[src/rtl/arb_pkg.sv]
// Shared types and helpers for the four-port round-robin arbiter.
// rr_pick scans the ports starting just after the last granted one.
package arb_pkg;

    localparam int ARB_PORTS = 4;

    typedef enum logic {
        IDLE   = 1'b0,
        LOCKED = 1'b1
    } arb_state_t;

    function automatic logic [1:0] rr_pick(input logic [3:0] req, input logic [1:0] last);
        logic [1:0] pick;
        logic [1:0] idx;
        logic       found;
        pick  = last;
        found = 1'b0;
        // Offset 4 wraps back to last itself, so a lone repeat requester is still served.
        for (int k = 1; k <= ARB_PORTS; k++) begin
            idx = last + 2'(k);
            if (!found && req[idx]) begin
                pick  = idx;
                found = 1'b1;
            end
        end
        return pick;
    endfunction

endpackage

[src/rtl/mux_4to1_comb.sv]
// Combinational 4:1 byte multiplexer feeding the arbiter output register.
module mux_4to1_comb (
    input  logic [1:0] sel,
    input  logic [7:0] d0,
    input  logic [7:0] d1,
    input  logic [7:0] d2,
    input  logic [7:0] d3,
    output logic [7:0] y
);

    always_comb begin
        y = d0;
        case (sel)
            2'd1:    y = d1;
            2'd2:    y = d2;
            2'd3:    y = d3;
            default: y = d0;
        endcase
    end

endmodule

[src/rtl/mux_4to1_rr_arbiter.sv]
// Round-robin arbiter granting one of four valid/ready requesters per burst and
// steering its bytes through a 4:1 mux into a single registered output stage.
module mux_4to1_rr_arbiter
    import arb_pkg::*;
#(
    parameter int MAX_BURST = 4
) (
    input  logic       clk,
    input  logic       rst_n,
    input  logic [3:0] in_valid,
    input  logic [7:0] in_data0,
    input  logic [7:0] in_data1,
    input  logic [7:0] in_data2,
    input  logic [7:0] in_data3,
    input  logic [3:0] in_last,
    output logic [3:0] in_ready,
    output logic       out_valid,
    output logic [7:0] out_data,
    output logic       out_last,
    output logic [1:0] out_src,
    input  logic       out_ready,
    output logic       busy
);

    localparam logic [3:0] BURST_LAST = 4'(MAX_BURST - 1);

    arb_state_t state_reg, state_next;
    logic [1:0] sel_reg, sel_next;
    logic [1:0] last_grant_reg, last_grant_next;
    logic [3:0] beat_cnt_reg, beat_cnt_next;
    logic       out_valid_reg, out_valid_next;
    logic [7:0] out_data_reg, out_data_next;
    logic       out_last_reg, out_last_next;
    logic [1:0] out_src_reg, out_src_next;

    logic [7:0] mux_data;
    logic       sel_ready;
    logic       accept;
    logic       load_last;

    mux_4to1_comb u_mux (
        .sel (sel_reg),
        .d0  (in_data0),
        .d1  (in_data1),
        .d2  (in_data2),
        .d3  (in_data3),
        .y   (mux_data)
    );

    // Ready depends only on state and the output stage, never on in_valid.
    assign sel_ready = (state_reg == LOCKED) && (!out_valid_reg || out_ready);
    assign accept    = sel_ready && in_valid[sel_reg];
    assign load_last = in_last[sel_reg] || (beat_cnt_reg == BURST_LAST);

    genvar gi;
    generate
        for (gi = 0; gi < ARB_PORTS; gi++) begin : g_ready
            assign in_ready[gi] = sel_ready && (sel_reg == 2'(gi));
        end
    endgenerate

    always_comb begin
        state_next      = state_reg;
        sel_next        = sel_reg;
        last_grant_next = last_grant_reg;
        beat_cnt_next   = beat_cnt_reg;
        out_valid_next  = out_valid_reg;
        out_data_next   = out_data_reg;
        out_last_next   = out_last_reg;
        out_src_next    = out_src_reg;

        case (state_reg)
            IDLE: begin
                if (|in_valid) begin
                    sel_next      = rr_pick(in_valid, last_grant_reg);
                    beat_cnt_next = 4'd0;
                    state_next    = LOCKED;
                end
            end
            LOCKED: begin
                if (accept) begin
                    beat_cnt_next = beat_cnt_reg + 4'd1;
                    if (load_last) begin
                        last_grant_next = sel_reg;
                        state_next      = IDLE;
                    end
                end
            end
            default: state_next = IDLE;
        endcase

        // A fresh load wins over the drain of the previous beat.
        if (accept) begin
            out_valid_next = 1'b1;
            out_data_next  = mux_data;
            out_last_next  = load_last;
            out_src_next   = sel_reg;
        end else if (out_valid_reg && out_ready) begin
            out_valid_next = 1'b0;
        end
    end

    always_ff @(posedge clk or negedge rst_n) begin
        if (!rst_n) begin
            state_reg      <= IDLE;
            sel_reg        <= 2'd0;
            last_grant_reg <= 2'd3;
            beat_cnt_reg   <= 4'd0;
            out_valid_reg  <= 1'b0;
            out_data_reg   <= 8'h00;
            out_last_reg   <= 1'b0;
            out_src_reg    <= 2'd0;
        end else begin
            state_reg      <= state_next;
            sel_reg        <= sel_next;
            last_grant_reg <= last_grant_next;
            beat_cnt_reg   <= beat_cnt_next;
            out_valid_reg  <= out_valid_next;
            out_data_reg   <= out_data_next;
            out_last_reg   <= out_last_next;
            out_src_reg    <= out_src_next;
        end
    end

    assign out_valid = out_valid_reg;
    assign out_data  = out_data_reg;
    assign out_last  = out_last_reg;
    assign out_src   = out_src_reg;
    assign busy      = (state_reg == LOCKED);

endmodule

[config.mk]
export PLATFORM = asap7
export DESIGN_NAME = mux_4to1_rr_arbiter
export DESIGN_NICKNAME = d
export VERILOG_FILES = /design/src/rtl/arb_pkg.sv /design/src/rtl/mux_4to1_comb.sv /design/src/rtl/mux_4to1_rr_arbiter.sv
export SDC_FILE = /design/constraint.sdc
export NUM_CORES = 1
export LEC_CHECK = 0
export ABC_AREA = 1
export BUFFER_PORTS_ARGS = -buffer_cell BUFx2_ASAP7_75t_R
export CAP_MARGIN = 20
export CORE_MARGIN = 2
export CORE_UTILIZATION = 50
export CORNER = TC
export CTS_BUF_LIST = BUFx4_ASAP7_75t_R BUFx8_ASAP7_75t_R
export CTS_CLUSTER_SIZE = 30
export DETAILED_ROUTE_END_ITERATION = 6
export GPL_TIMING_DRIVEN = 0
export PLACE_DENSITY = 0.79
export SLEW_MARGIN = 30
export SYNTH_ARGS = -nofsm -noshare
export SYNTH_HDL_FRONTEND = slang
export SYNTH_SLANG_ARGS = --single-unit
[constraint.sdc]
# times in ps, capacitances in fF
create_clock -name clk -period 290 [get_ports clk]
set_input_delay 87 -clock clk [delete_from_list [all_inputs] [get_ports clk]]
set_output_delay 87 -clock clk [all_outputs]
set_load 1 [all_outputs]
==> results of run 1 <==
==> cells by family after synthesis <==
kind of cell / after synthesis / share of synthesized area (%)
AO/OA/AOI/OAI: 43 / 20.2
flip-flops: 21 / 32.6
other: 1 / 0.179
buffers and inverters: 38 / 9.01
AND/OR/NAND/NOR: 97 / 38.0
==> critical path: stages (launching register included) <==
cell	delay [ps]
DFFASRHQNx1	62
BUFx6f	27
BUFx12f	21
AND2x4	20
AND2x4	19
BUFx6f	15
==> per-layer routing <==
metal	GRT usage, %	up-vias	share of wire [%]
M7	0	-	0
M6	0	0	0
M5	3.51	0	8.8
M4	2.40	40	9.6
M3	12.1	119	49
M2	11.2	1067	33
M1	-	820	-
==> metrics by stage <==
stage                     setup WS, ps  area, µm²
final                            -16.9       34.3
after floorplan                   16.1       25.3
after CTS                        -18.6       33.3
after global routing             -22.3       34.3
after detailed placement         -21.9       31.1
after global placement           -20.5       31.1
==> report_power, final <==
group	leakage, nW	internal [mW]	switching, mW
clock network	0.477	0.0249	0.0266
registers	3.49	0.137	0.0278
logic	21.9	0.261	0.304
==> cells in the mapped netlist <==
cell,n
INVx6,1
NAND2x1,46
AO22x1,2
AND4x1,6
BUFx6f,3
NAND2x2,6
BUFx3,1
INVx3,3
AO21x2,1
TIEHIx1,1
DFFASRHQNx1,21
OAI21x1,18
BUFx2,1
AND2x2,10
AND3x1,3
OA21x2,5
AOI22x1,4
AOI21x1,6
OR3x1,1
OR2x2,1
INVx1,29
NOR2x1,19
AO21x1,6
NAND3x1,5
OAI22x1,1
==> cell usage in the layout (no fill, tap or decap) <==
master       count
NOR2x1          16
DFFASRHQNx1     21
AO21x2           1
AOI21x1          6
NAND2x2          6
INVx3            2
AND2x2           6
TIEHIx1         21
BUFx2           56
INVx4            1
AO21x1           6
OA21x2           5
NOR2x2           3
INVx1           29
OR3x1            1
BUFx4            4
AOI22x1          4
NAND3x1          5
NAND2x1         46
OR2x2            1
AO22x1           2
AND4x1           6
BUFx3           21
OAI22x1          1
AND2x4           4
OAI21x1         18
BUFx12f          1
AND3x1           3
INVx6            1
BUFx6f           8
==> what timing repair did <==
action | 4_1_cts | 5_1_grt
resized for setup | 16 | 2
endpoints found under the setup margin | 4 | 8
setup buffers | 12 | 10
pin swaps | 5 | 5
hold buffers | 0 | 0
==> layout make-up <==
class | count | share of cell area, %
buffer | 5 | 2.25
clock buffer | 4 | 1.19
inverter | 33 | 4.71
multi-input combinational | 140 | 42.6
sequential | 21 | 23.2
tap | 50 | 4.25
tie | 21 | 2.68
timing repair buffer | 81 | 19.2
==> worst paths after layout <==
| check | start | end | slack [ps] | cells past startpoint |
|---|---|---|---|---|
| setup / recovery | sel_reg[0]$_DFFE_PN0P_ | in_ready[0] | -17 | 5 |
| hold / removal | rst_n | out_data[3]$_DFFE_PN0P_ | 42 | 1 |
| setup reg to reg | sel_reg[0]$_DFFE_PN0P_ | out_data[6]$_DFFE_PN0P_ | 28 | 9 |
| hold reg to reg | out_src[0]$_DFFE_PN0P_ | out_src[0]$_DFFE_PN0P_ | 70 | 2 |
| max in group asynchronous | rst_n | last_grant_reg[1]$_DFFE_PN1P_ | 195 | 1 |
| min in group clk | out_ready | out_valid$_DFFE_PN0P_ | 57 | 3 |
==> qor.yml, run 1 <==
outcome: "finished, violations left"
violations: "setup timing"
placedCellCount: 329
fin_nets: 349
clock.fmax_ghz: 3.26
criticalPathCategory: "flop to output port"
wl_m4_um: 58
required_ps: 203
m2_length_um: 198
gp_congestion: 0.557
relSlewSlack_pct: 69.0
p_leak_nw: 25.9
crit_path_end_kind: "output port"
rows: 25
track_usage_pct: 5.98
path_max_fanout: 6
fp.dieArea_um2: 121
grt_pass1_vias: 1988
ys_warn_count: 1
drc: 0
synth_area_leader_cell: "DFFASRHQNx1"
largest_reg_flops: 8
seqCellArea_um2: 7.96
fin_util_pct: 73.6
rsz0062_at_grt: "true"
synthTopCellsByArea: "DFFASRHQNx1 (33%), NAND2x1 (16%), OAI21x1 (8.6%)"
io_pins: 60
synth_seq_cells: 21
fin_cells: 355
multi_input_area_um2: 14.6
clock_path_buffers: 2
crit_arrival_ps: 220
fin_crit_sh_pct: 106
first_pass_iters: 2
hp-class: "input pin to asynchronous set/reset pin"
fill_cells: 258
finalHoldWorstSlack_ps: 42.4
grt_max_degree: 22
finalMaxSlewViolations: 0
setup_ws_ps: -16.9
insertedDiodeCount: 0
path_clk_slew_ps: 23
syn2layout_area_growth_pct: 40.6
tightest_slew_ps: 99.3
maxCapViolCount: 0
syn_avg_cell_area_um2: 0.122
grt-ovfl-total: 0
synthesis.area_um2: 24.4
total_power_mw: 0.781
vdd.ir_drop.worst_mv: 5.91
core-area_um2: 46.7
viasPerCell: 5.76
wl_per_cell_um: 1.70
wl_m3_um: 293
hpwl_um: 474
initial_utilization_pct: 52.3
ys_types: 25
ys_seq_area_share_pct: 32.6
dr_total_vias: 2046
grt_pass1_wl_um: 941
min_period_ps: 307
chipWidth_um: 11.0
power.density_mw_per_mm2: 22700
drt_wl_total_um: 603
clk_latency_ps: 52
tns_ps: -39.5
netlist_instances: 200
ant_nets: 0
numPortBuffers: 59
drive_gt1_share_pct: 39.3
synth.top_cell.area_share_pct: 32.6
setup_violations: 4
htreeDepth: 1
cts_sinks: 21
hold_viol: 0
clockRootBuffer: "BUFx4"
cts_tree: "done"
fin_worst_skew_ps: 2.14
cts_buffers: 3
drtIter0Drc: 42
dieHeight_um: 11.0
start_kind: "flop"
No activity file was read; power rests on OpenSTA's default activity.
==> inputs of run 2 (changes only) <==
Settings changed: CELL_PAD_IN_SITES_DETAIL_PLACEMENT set to 0, CELL_PAD_IN_SITES_GLOBAL_PLACEMENT set to 1, CORE_UTILIZATION 50 to 41, PLACE_DENSITY 0.79 to 0.84.
==> run 2 against run 1 <==
The flow still finishes with violations (setup timing). Final cell count is 1.1% higher. Critical path type unchanged. Worst setup slack better by 0.39 ps. Clock power is 8.9% lower. Register-to-register slack worse by 15 ps. Sequential power hardly changed. Global-route usage is 0.87 points lower. Power is 0.79% lower. Combinational power hardly changed. Highest routed layer unchanged. Via count is 3.4% lower. Non-clock buffer count stayed put. Routed wire length is 5.3% lower.
==> qor.yml, run 2 (synthesized netlist as in run 1, its figures left out) <==
setup_ws_ps: -16.5  # +0.389 ps
fin_cells: 359  # +1.1%
critPathLaunch: "sel_reg[0]$_DFFE_PN0P_"
path_cells: "BUFx6f -> BUFx12f -> AND2x4 -> AND2x4 -> BUFx6f"
track_usage_pct: 5.12  # -0.87 points
rows: 27  # +8.0%
grt_pass1_vias: 1895  # -4.7%
cpMaxStageDelayCell: "DFFASRHQNx1"
setup_violations: 4  # unchanged
final_common_cell: "BUFx2"
fin_crit_sh_pct: 106  # -0.13 points
fill_cells: 327  # +27%
final_cell_mix: "BUFx2 (56), NAND2x1 (46), INVx1 (29)"
relSlewSlack_pct: 68.9  # -0.12 points
gp_congestion: 0.539  # -3.2%
finalMaxSlewViolations: 0  # unchanged
clock.fmax_ghz: 3.26  # +0.13%
largest_reg_flops: 8  # unchanged
path_clk_slew_ps: 24  # about the same
cts_sinks: 21  # unchanged
fin_nets: 349  # unchanged
grt_busiest_layer: "M2"
rrSetupSlack_ps: 12  # -15 ps
start_kind: "flop"
tightest_slew_ps: 99.7  # +0.394 ps
drive_gt1_share_pct: 39.3  # unchanged
max_stage_delay_ps: 62  # about the same
outcome: "finished, violations left"
tns_ps: -39.6  # -0.144 ps
cts_buffers: 3  # unchanged
core-area_um2: 55.5  # +19%
criticalPathCategory: "flop to output port"
numPortBuffers: 59  # unchanged
cts_tree: "done"
placedCellCount: 333  # +1.2%
path_max_fanout: 5  # -1
dr_total_vias: 1976  # -3.4%
drc: 0  # unchanged
r2r-start: "busy$_DFF_PN0_"
drt_wl_total_um: 571  # -5.3%
grt-ovfl-total: 0  # unchanged
viasPerCell: 5.50  # -4.5%
io_pins: 60  # unchanged
clk_latency_ps: 52  # about the same
crit_arrival_ps: 220  # about the same
wl_per_cell_um: 1.59  # -6.4%
violations: "setup timing"
hpwl_um: 468  # -1.2%
dieHeight_um: 11.7  # +6.6%
power.density_mw_per_mm2: 22500  # -1.3%
insertedDiodeCount: 0  # unchanged
fp.dieArea_um2: 137  # +14%
finalHoldWorstSlack_ps: 42.9  # +0.570 ps
clockRootBuffer: "BUFx4"
grtUsagem2_pct: 10.4  # -0.88 points
initial_utilization_pct: 44.0  # -8.3 points
fin_worst_skew_ps: 2.83  # +0.698 ps
hp-class: "input pin to asynchronous set/reset pin"
grt_max_degree: 22  # unchanged
chipWidth_um: 11.7  # +6.6%
ant_nets: 0  # unchanged
m3_usage_pct: 9.12  # -3.0 points
fin_util_pct: 62.1  # -11 points
rsz0062_at_grt: "true"
min_period_ps: 307  # -0.389 ps
cts_hold_buf: 0  # unchanged
crit_path_end_kind: "output port"
hold_viol: 0  # unchanged
required_ps: 203  # about the same
maxCapViolCount: 0  # unchanged
first_pass_iters: 2  # unchanged
vdd.ir_drop.worst_mv: 5.05  # -15%
r2r_end: "beat_cnt_reg[2]$_DFFE_PN0P_"
ff2ff_path_depth: 8  # -1
p_leak_nw: 26.0  # +0.56%
grt_pass1_wl_um: 921  # -2.1%
clock_path_buffers: 2  # unchanged
drtIter0Drc: 18  # -57%
htreeDepth: 1  # unchanged
grtUsagem4_pct: 3.36  # +0.96 points
syn2layout_area_growth_pct: 41.3
## run 2: final cells by class
cell class,instances,area (µm²),area share (%)
Sequential cell,21,7.96,23.1
Timing Repair Buffer,81,6.60,19.1
Clock inverter,1,0.0583,0.169
Clock buffer,3,0.306,0.888
Buffer,5,0.773,2.24
Tie cell,21,0.919,2.66
Tap cell,54,1.57,4.56
Multi-Input combinational cell,140,14.7,42.6
Inverter,33,1.62,4.69
## run 2: metal layers
metal / wire [µm] / vias to the layer above
M1: - / 820
M2: 210 / 1009
M3: 238 / 117
M4: 79 / 30
M5: 43 / 0
M6: 0 / 0
M7: 0 / -
## run 2: critical path, delay by kind of cell, from the launching register on
| kind | cells | cell delay (ps) |
|---|---|---|
| flops | 1 | 62 |
| buf+inv | 3 | 63 |
| simple gates | 2 | 39 |
## run 2: worst max path at each step
stage / to / slack [ps] / depth (start not counted)
2_1_floorplan: in_ready[3] / 16 / 4
3_3_place_gp: in_ready[3] / -21 / 5
3_5_place_dp: in_ready[3] / -20 / 5
4_1_cts: in_ready[0] / -16 / 5
5_1_grt: in_ready[0] / -22 / 5
6_report: in_ready[0] / -17 / 5
## run 2: repair_timing
item,4_1_cts,5_1_grt
setup buffers,14,8
endpoints found under the setup margin,4,8
pin swaps,6,2
gates resized for setup,19,4
## run 2: metrics by stage
step | area, µm² | worst slack [ps] | power (mW)
after floorplan | 25.3 | 16.1 | 0.539
after global placement | 31.2 | -21.2 | 0.624
after detailed placement | 31.2 | -19.6 | 0.627
after CTS | 33.6 | -16.3 | 0.747
after global routing | 34.5 | -21.8 | 0.810
final | 34.5 | -16.5 | 0.775
## run 2: where the power goes
group	internal (mW)	leakage, nW	switching, mW
clock	0.0197	0.409	0.0271
combinational	0.262	22.1	0.301
sequential	0.137	3.49	0.0280
total	0.418	26.0	0.356
==> inputs of run 3 (changes only) <==
Settings changed: CORE_UTILIZATION 41 to 42, PLACE_DENSITY 0.84 to 0.83, SYNTH_HIERARCHICAL set to 1, SYNTH_MINIMUM_KEEP_SIZE set to 0.
==> run 3 against run 2 <==
The run now ends clean. Non-clock buffer count fell by 2. Fmax rose by 7.5%. Power rose by 19%. Final cell count rose by 13%. Clock skew fell by 0.47 ps. Die area rose by 12%. Hold slack got worse by 2.6 ps. Combinational power rose by 25%. Synthesized cell count rose by 25%. Global-route usage fell by 0.16 points. Worst setup slack improved by 21 ps.
==> qor.yml, run 3 <==
outcome: "completed"
start_kind: "flop"
finalMaxSlewViolations: 0  # unchanged
crit_path_end_kind: "output port"
hold_viol: 0  # unchanged
crit_arrival_ps: 198  # -21 ps
first_pass_iters: 2  # unchanged
required_ps: 203  # about the same
dp_worst_setup_slack_ps: -2.68  # +16.9 ps
clk_latency_ps: 52  # about the same
maxCapViolCount: 0  # unchanged
insertedDiodeCount: 0  # unchanged
multi_input_area_um2: 17.2  # +17%
dr_total_vias: 2154  # +9.0%
max_stage_delay_ps: 63  # about the same
p_leak_nw: 26.6  # +2.3%
rows: 30  # +11%
setup_ws_ps: 4.94  # +21.5 ps
power.density_mw_per_mm2: 24100  # +7.2%
seqCellArea_um2: 7.96  # unchanged
cts_buffers: 3  # unchanged
clock_path_buffers: 2  # unchanged
path_cells: "BUFx6f -> NAND2x2 -> NOR2x1 -> BUFx2"
fin_worst_skew_ps: 2.37  # -0.469 ps
netlist_instances: 249  # +25%
synthTopCellsByCount: "INVx1 (52), NOR2x1 (51), DFFASRHQNx1 (21), OAI21x1 (19), NOR3x1 (18)"
synth_seq_cells: 21  # unchanged
viasPerCell: 5.31  # -3.6%
cts_sinks: 21  # unchanged
critPathTopFamily: "flip-flops"
hp-class: "input pin to asynchronous set/reset pin"
ys_warn_count: 33  # +32
ys_seq_area_share_pct: 26.7  # -5.9 points
synthesis.area_um2: 29.8  # +22%
fp.dieArea_um2: 154  # +12%
m2_length_um: 224  # +6.7%
chipWidth_um: 12.4  # +6.0%
drt_wl_total_um: 594  # +4.0%
drc: 0  # unchanged
final_cell_area_um2: 38.4  # +11%
grt_pass1_wl_um: 1000  # +9.0%
drtIter0Drc: 70  # +52
numPortBuffers: 59  # unchanged
path_clk_slew_ps: 24  # about the same
ys.flop_type: "DFFASRHQNx1"
grt_pass1_vias: 2149  # +13%
rrSetupSlack_ps: 11  # about the same
dieHeight_um: 12.4  # +6.0%
tightest_slew_ps: 95.5  # -4.19 ps
clock.fmax_ghz: 3.51  # +7.5%
synthMostInstantiatedCell: "INVx1"
relSlewSlack_pct: 70.2  # +1.3 points
core-area_um2: 67.4  # +21%
cts_hold_buf: 0  # unchanged
grt-ovfl-total: 0  # unchanged
wl_m3_um: 258  # +8.4%
vdd.ir_drop.worst_mv: 4.81  # -4.8%
fin_crit_sh_pct: 98.3  # -7.4 points
min_period_ps: 285  # -21.5 ps
gp_congestion: 0.543  # +0.72%
ys_types: 29  # +16%
io_pins: 60  # unchanged
initial_utilization_pct: 44.2  # +0.20 points
track_usage_pct: 4.95  # -0.16 points
rsz0062_at_grt: "false"
cpMaxStageDelayCell: "DFFASRHQNx1"
fill_cells: 425  # +30%
htreeDepth: 1  # unchanged
synth.top_cell.area_share_pct: 26.7  # -5.9 points
finalHoldWorstSlack_ps: 40.3  # -2.60 ps
ant_nets: 0  # unchanged
setup_violations: 0  # -4
clockRootBuffer: "BUFx4"
syn_avg_cell_area_um2: 0.120  # -2.1%
path_max_fanout: 6  # +1
syn2layout_area_growth_pct: 29.0
wl_per_cell_um: 1.46  # -8.0%
async_flop_share_pct: 100  # unchanged
synthTopCellsByArea: "DFFASRHQNx1 (27%), NOR2x1 (15%), NOR3x1 (9.7%)"
tns_ps: 0  # +39.6 ps
largest_reg_flops: 8  # unchanged
criticalPathCategory: "flop to output port"
grt_max_degree: 22  # unchanged
path_buf_inv: 2  # -1
place_area_um2: 36.7  # +18%
wl_m4_um: 53  # -33%
drive_gt1_share_pct: 33.2  # -6.1 points
synth_area_leader_cell: "DFFASRHQNx1"
cts_tree: "done"
hpwl_um: 509  # +8.6%
fin_nets: 390  # +12%
final_common_cell: "BUFx2"
final_cell_mix: "BUFx2 (60), INVx1 (51), NOR2x1 (51)"
-- run 3: cell count changes in the layout (fill, tap and decap cells not counted), sizes merged, moves of 4 or more --
cell   change
AND2       -5
AO21       +7
AOI22      -4
OAI22      +4
NOR3      +18
AND4       -6
NOR2      +34
NAND2     -32
AND3       +7
INV       +25
OA21       -4
-- run 3: logic make-up after synthesis --
family          count (synthesis)  synth area share (%)
other cells                     1                 0.147
simple gates                  110                  38.9
compound gates                 44                  16.5
xor+xnor                        4                  2.15
flops                          21                  26.7
buf+inv                        69                  15.6
-- run 3: stage by stage --
stage,power [mW],instances,util [%]
floorplan,0.739,269,-
global route,0.971,406,57.0
global placement,0.834,388,54.5
finish,0.925,406,57.0
CTS,0.898,396,55.6
detailed placement,0.837,388,54.5
-- run 3: area by class of cell --
type | count | share of cell area [%]
Clock inverter | 1 | 0.152
Inverter | 58 | 7.55
Clock buffer | 3 | 0.797
Tap cell | 60 | 4.55
Timing Repair Buffer | 73 | 14.4
Multi-Input combinational cell | 158 | 44.8
Tie cell | 21 | 2.39
Buffer | 11 | 4.67
Sequential cell | 21 | 20.7
-- run 3: final timing paths --
kind,from,end,depth (start not counted)
worst min register to register,out_last$_DFFE_PN0P_,out_last$_DFFE_PN0P_,1
worst max register to register,sel_reg[1]$_DFFE_PN0P_,last_grant_reg[1]$_DFFE_PN1P_,10
worst max-delay path,sel_reg[1]$_DFFE_PN0P_,in_ready[0],4
min in group clk,out_last$_DFFE_PN0P_,out_last$_DFFE_PN0P_,1
max in group asynchronous,rst_n,last_grant_reg[0]$_DFFE_PN1P_,1
worst min-delay path,rst_n,out_last$_DFFE_PN0P_,1
-- run 3: power by group --
| group | total (mW) | internal (mW) | switching (mW) |
|---|---|---|---|
| logic | 0.705 | 0.317 | 0.388 |
| clock network | 0.0472 | 0.0197 | 0.0275 |
| registers | 0.173 | 0.140 | 0.0324 |
-- run 3: metal layers --
metal,GRT usage [%],part of all wire (%)
M6,0,0
M3,9.29,43
M4,1.65,8.9
M7,0,0
M5,2.57,9.4
M2,10.8,38
-- run 3: worst reg2reg max path: cells and delay by family, from the launching register on --
kind                   cells  stage delay, ps
buffers and inverters      4              80
AO/OA/AOI/OAI              2              26
flip-flops                 1              63
AND/OR/NAND/NOR            4              93
-- run 3: repair_timing --
item / in CTS / in global routing
gates resized for setup: 2 / 3
setup buffers: 4 / 10
endpoints found under the setup margin: 4 / 11
pin swaps: 1 / 3
gates cloned: 0 / 0
